File: src/rtl/aes_spi_slave.sv
// SPI mode-0 slave in front of an AES core: receives block and key, starts the core,
// and returns the core result in a later chip-select frame.
module aes_spi_slave #(
    parameter int unsigned SYNC_STAGES = 2,
    parameter int unsigned DATA_W      = 128
) (
    input  logic              clk,
    input  logic              reset,
    input  logic [1:0]        Nk_val,
    input  logic              sclk,
    input  logic              cs_n,
    input  logic              mosi,
    output logic              miso,
    output logic              core_start,
    output logic [DATA_W-1:0] core_data_in,
    output logic [255:0]      core_key_in,
    input  logic              core_done,
    input  logic [DATA_W-1:0] core_data_out,
    output logic              result_ready,
    output logic              frame_err
);
    localparam int unsigned KEY_W = 256;
    localparam int unsigned CNT_W = 8;

    typedef enum logic [2:0] {
        IDLE, RX_DATA, RX_KEY, WAIT_CS, BUSY, TX, TX_END, IGNORE
    } state_t;

    state_t             state;
    logic [CNT_W-1:0]   bit_cnt;
    logic [1:0]         nk;
    logic [DATA_W-1:0]  data_sr;
    logic [KEY_W-1:0]   key_sr;
    logic [DATA_W-1:0]  tx_reg;
    logic [DATA_W-1:0]  tx_sr;

    logic [SYNC_STAGES-1:0] sclk_sync;
    logic [SYNC_STAGES-1:0] cs_sync;
    logic [SYNC_STAGES-1:0] mosi_sync;
    logic                   sclk_q;
    logic                   cs_q;

    // Synchronisers are left unreset so a reset never fabricates an SPI edge.
    always_ff @(posedge clk) begin
        sclk_sync <= {sclk_sync[SYNC_STAGES-2:0], sclk};
        cs_sync   <= {cs_sync[SYNC_STAGES-2:0], cs_n};
        mosi_sync <= {mosi_sync[SYNC_STAGES-2:0], mosi};
        sclk_q    <= sclk_sync[SYNC_STAGES-1];
        cs_q      <= cs_sync[SYNC_STAGES-1];
    end

    logic sclk_s, cs_s, mosi_s;
    logic sclk_rise, sclk_fall, cs_fall, cs_rise;

    assign sclk_s    = sclk_sync[SYNC_STAGES-1];
    assign cs_s      = cs_sync[SYNC_STAGES-1];
    assign mosi_s    = mosi_sync[SYNC_STAGES-1];
    assign sclk_rise = sclk_s & ~sclk_q;
    assign sclk_fall = ~sclk_s & sclk_q;
    assign cs_fall   = ~cs_s & cs_q;
    assign cs_rise   = cs_s & ~cs_q;

    logic [CNT_W-1:0] key_last;
    logic [KEY_W-1:0] key_aligned;

    // Key bits arrive right-aligned in the shift register; left-align for the core.
    always_comb begin
        key_last    = CNT_W'(255);
        key_aligned = key_sr;
        case (nk)
            2'b00: begin
                key_last    = CNT_W'(127);
                key_aligned = {key_sr[127:0], 128'b0};
            end
            2'b01: begin
                key_last    = CNT_W'(191);
                key_aligned = {key_sr[191:0], 64'b0};
            end
            default: ;
        endcase
    end

    always_ff @(posedge clk) begin
        if (reset) begin
            state        <= IDLE;
            bit_cnt      <= '0;
            nk           <= '0;
            data_sr      <= '0;
            key_sr       <= '0;
            tx_reg       <= '0;
            tx_sr        <= '0;
            miso         <= 1'b0;
            core_start   <= 1'b0;
            core_data_in <= '0;
            core_key_in  <= '0;
            result_ready <= 1'b0;
            frame_err    <= 1'b0;
        end else begin
            core_start <= 1'b0;
            frame_err  <= 1'b0;
            case (state)
                IDLE: begin
                    if (cs_fall) begin
                        bit_cnt <= '0;
                        nk      <= Nk_val;
                        if (result_ready) begin
                            state <= TX;
                            tx_sr <= tx_reg;
                            miso  <= tx_reg[DATA_W-1];
                        end else if (Nk_val == 2'b11) begin
                            frame_err <= 1'b1;
                            state     <= IGNORE;
                        end else begin
                            state <= RX_DATA;
                        end
                    end
                end
                RX_DATA: begin
                    if (cs_rise) begin
                        frame_err <= 1'b1;
                        state     <= IDLE;
                    end else if (sclk_rise) begin
                        data_sr <= {data_sr[DATA_W-2:0], mosi_s};
                        if (bit_cnt == CNT_W'(DATA_W - 1)) begin
                            bit_cnt <= '0;
                            state   <= RX_KEY;
                        end else begin
                            bit_cnt <= bit_cnt + CNT_W'(1);
                        end
                    end
                end
                RX_KEY: begin
                    if (cs_rise) begin
                        frame_err <= 1'b1;
                        state     <= IDLE;
                    end else if (sclk_rise) begin
                        key_sr <= {key_sr[KEY_W-2:0], mosi_s};
                        if (bit_cnt == key_last) begin
                            bit_cnt <= '0;
                            state   <= WAIT_CS;
                        end else begin
                            bit_cnt <= bit_cnt + CNT_W'(1);
                        end
                    end
                end
                WAIT_CS: begin
                    if (cs_rise) begin
                        core_data_in <= data_sr;
                        core_key_in  <= key_aligned;
                        core_start   <= 1'b1;
                        state        <= BUSY;
                    end
                end
                BUSY: begin
                    if (cs_fall) begin
                        frame_err <= 1'b1;
                    end
                    if (core_done) begin
                        tx_reg       <= core_data_out;
                        result_ready <= 1'b1;
                        state        <= IDLE;
                    end
                end
                TX: begin
                    if (cs_rise) begin
                        frame_err <= 1'b1;
                        miso      <= 1'b0;
                        state     <= IDLE;
                    end else if (sclk_fall) begin
                        tx_sr <= tx_sr << 1;
                        miso  <= tx_sr[DATA_W-2];
                    end else if (sclk_rise) begin
                        // The master has sampled one more bit on this rising edge.
                        if (bit_cnt == CNT_W'(DATA_W - 1)) begin
                            bit_cnt <= '0;
                            state   <= TX_END;
                        end else begin
                            bit_cnt <= bit_cnt + CNT_W'(1);
                        end
                    end
                end
                TX_END: begin
                    if (cs_rise) begin
                        result_ready <= 1'b0;
                        miso         <= 1'b0;
                        state        <= IDLE;
                    end
                end
                IGNORE: begin
                    if (cs_rise) begin
                        state <= IDLE;
                    end
                end
                default: state <= IDLE;
            endcase
        end
    end
endmodule

File: config.mk
export PLATFORM = ihp-sg13g2
export DESIGN_NAME = aes_spi_slave
export DESIGN_NICKNAME = d
export VERILOG_FILES = /design/src/rtl/aes_spi_slave.sv
export SDC_FILE = /design/constraint.sdc
export NUM_CORES = 2
export LEC_CHECK = 0
export ABC_AREA = 1
export BUFFER_PORTS_ARGS = -buffer_cell sg13g2_buf_2
export CORE_AREA = 18 18 321 626
export DETAILED_ROUTE_END_ITERATION = 7
export DIE_AREA = 0 0 339 644
export GPL_ROUTABILITY_DRIVEN = 0
export PLACE_DENSITY = 0.68
export SETUP_SLACK_MARGIN = 0.1
export SYNTH_ARGS = -nofsm -noshare
export SYNTH_HDL_FRONTEND = slang
export SYNTH_SLANG_ARGS = --single-unit
export TNS_END_PERCENT = 1
File: constraint.sdc
create_clock -name clk -period 1.5 [get_ports clk]
set_input_delay 0.15 -clock clk [delete_from_list [all_inputs] [get_ports clk]]
set_output_delay 0.15 -clock clk [all_outputs]
set_load 0.03 [all_outputs]
==> results.md <==
* Synth Register Bits at 1,048
* CP required at about 1800 ps
* Max-fanout violation count at 1
* Final clock skew at 21.1 ps
* Worst slack, placed at -144 ps
* Crit. Startpoint: state[1]
* Cell Count, Final, Fillers Out at a little over 7,000
* Slowest cell on the critical path: dfrbpq_2
* Die Y at between 600 and 700 µm
* Buffers on Ports at 523
* Area contributors post-synth: dfrbpq_1 60%, o21ai_1 11%, a21oi_1 10%, inv_1 3.4%, buf_1 2.5%
* Syn Inst Count at 4,902
* Die X at between 300 and 400 µm
* Fin. Hold Viols at 0
* Max-capacitance violation count at 0
* Failing checks: fanout limit
* Pwr Density at 710 nW/µm²
* Beginning of the worst hold path: cs_sync[0]
* # DRC at 0
* P&R area growth vs syn at 29.8%
* CTS tree: done
* R2R Path Start: state[1]
* CP startpoint kind: flop
* First-pass detailed-route iteration total at 5
* TritonCTS sink count at 1,048
* Initial DRC count at about 1,900
* # diodes at 0
* Post-DP Area at ~100,000 µm²
* Yosys top cell by area: dfrbpq_1
* Outcome: finished, violations left
* Post-route design area at 111,000 µm²
* Antenna Nets Post-Route at 0
* First-pass GRT wire length at 284,000 µm
* Setup TNS at 0 ps
* Overflow after GRT at 0
* Clk buf depth at 4
* Rows at 160
* DIE AREA at 218,000 µm²
* CP peak stage delay at 200 ps
* Post-synthesis mux area share at 0%
* Synth Cell Area at 85,700 µm²
* Largest family of logic cells by synthesized area: compound AO/OA/AOI/OAI gates
* Setup violators final at 0
* HPWL Detailed at 141,000 µm
* RSZ-0062 raised after global routing: true
* Placed Cells at just under 7,000
* Ys Warns at 1
* Crit share post-route at 96.1%
* Initial antenna violation count at 0
* Buf/Inv on CP at 5
* Largest net degree at the start of global routing at 17
* Max Clk Rate at 694 MHz
* Crit-path cells: inv_1, nor3_2, nand2_2, buf_1, buf_1, buf_1, buf_2, nand3_1, o21ai_1
* Total CTS buffers at 180
* Leading registers by flop count: core_key_in (256), key_sr (256)
* Worst skew pair latency at 430 ps
* Total I/O pin count at 524
* Number of global-route vias before repair at 41,500
* XOR/XNOR Fraction of Synth Area at 0.0339%
* Netlist cell types at 27
* Post-synth top area share at around three fifths
* Pleak at ~5200 nW
* Most frequent cell on the critical path: buf_1
* Seq/Total Area, Yosys at roughly 60%
* CTS H-tree depth at 5
* Vias at 39,400
* CP endpoint kind: flop
* Compound-Gate Fraction of Synth Area at 26.4%
* Initial Util at 46.9%
* Core area at 183,000 µm²
* Drt total wl at approximately 180,000 µm
* Worst-path maximum fanout at 8
* Max-slew headroom at 85.3%
* Worst-path clk slew at around 20 ps
* Worst slew pin tran at 369 ps
* Final Slew Violations at 0
* Final WS setup at 58.5 ps
* Total Routing Usage GR at 10.7%
* Via/cell ratio at 5.55
* Routed WL per cell at ~26 µm
* Hold Crit Class: reg2reg
* # Taps at 0
* Arrival @ worst endpoint at 1740 ps
* Layout cell share with drive strength beyond 1 at 15.9%
* Syn_area_per_cell at 17.5 µm²
* Min Tclk post-route at 1440 ps
* Nets at roughly 7,200
* Largest delay share family, worst path: buffers and inverters
* Worst vdd ir at 11.3 mV
* Simple-Gate Fraction of Synth Area at between 4 and 5%
* Crit Path Class: reg2reg
* CTS root buf: buf_16
-- cell type report --
class / count / area, µm²
fill: 9223 / 71700
clock buffer: 183 / 8300
sequential: 1048 / 51300
inverter: 545 / 3010
tie: 1048 / 7610
timing repair buffer: 1477 / 14600
multi-input combinational: 2798 / 26300
-- synth_stat cells --
master	n
nor2_1	271
buf_1	290
dfrbpq_1	1048
nand2_1	88
a21oi_1	979
a21oi_2	123
a21o_1	1
buf_16	15
nor2b_1	7
buf_4	39
tiehi	1
buf_8	16
xnor2_1	2
inv_2	5
o21ai_1	1028
nand2_2	6
nand3_1	72
nor2b_2	1
inv_4	4
nand2b_1	2
a22oi_1	66
inv_1	536
a221oi_1	131
nor3_1	12
nor2_2	7
buf_2	150
nor3_2	2
-- final timing paths --
check                          to  slack [ps]  cells past startpoint
hold / removal         cs_sync[1]         190                      0
setup / recovery  core_key_in[55]          60                      9
setup reg to reg  core_key_in[55]          60                      9
hold reg to reg        cs_sync[1]         190                      0
-- report_power, final --
group	total, W	internal [W]	switching, W
sequential	0.0428	0.0418	0.00108
combinational	0.00973	0.00373	0.00600
clock	0.0264	0.0177	0.00869
total	0.0790	0.0632	0.0158
-- cells by family after synthesis --
family,after synthesis
DFF,1048
xor gates and xnor gates,2
other,1
and+or+nand+nor,468
AOI/OAI and AO/OA,2328
buffers and inverters,1055
-- cell usage in the layout, fill, tap and decap left out --
cell / netlist / layout
tiehi: 1 / 1048
dfrbpq_1: 1048 / 1045
o21ai_1: 1028 / 1028
a21oi_1: 979 / 979
buf_2: 150 / 667
buf_1: 290 / 560
inv_1: 536 / 533
nor2_1: 271 / 267
buf_16: 15 / 186
dlygate4sd3_1: 0 / 135
a221oi_1: 131 / 131
a21oi_2: 123 / 123
nand2_1: 88 / 86
nand3_1: 72 / 72
a22oi_1: 66 / 66
buf_8: 16 / 62
buf_4: 39 / 50
nor2_2: 7 / 11
nor3_1: 12 / 11
nand2_2: 6 / 8
inv_2: 5 / 7
nor2b_1: 7 / 7
inv_4: 4 / 4
nor3_2: 2 / 3
dfrbpq_2: 0 / 3
xnor2_1: 2 / 2
nand2b_1: 2 / 2
inv_8: 0 / 1
nor2b_2: 1 / 1
a21o_1: 1 / 1
-- timing repair --
| item | in CTS | in global routing |
|---|---|---|
| endpoints found under the setup margin | 372 | 728 |
| hold buffers | 135 | 0 |
| hold endpoints to repair | 137 | 0 |
| pin swaps | 1 | 10 |
| setup buffers | 2 | 6 |
| gates resized for setup | 12 | 69 |
-- metrics by stage --
step / power [W] / utilization [%] / hold slack, ps
2_1_floorplan: 0.0500 / - / 182
3_3_place_gp: 0.0521 / 54.8 / 186
3_5_place_dp: 0.0524 / 54.9 / 187
4_1_cts: 0.0791 / 60.7 / 83.3
5_1_grt: 0.0815 / 60.8 / 86.3
6_report: 0.0790 / 60.8 / 194
-- metal layers --
layer   wire (µm)  up-vias  global-route usage (%)
Metal4       3330        2                  0.0615
Metal2      87700    17800                    23.8
Metal5          5        -                       0
Metal1          -    21000                       -
Metal3      92200      641                    19.5
-- worst register-to-register path: stages (launching register included) --
cell,delay [ps]
dfrbpq_2,200
inv_1,60
nor3_2,130
nand2_2,190
buf_1,150
buf_1,110
buf_1,200
buf_2,190
nand3_1,60
o21ai_1,50
No activity file was read; power rests on OpenSTA's default activity.
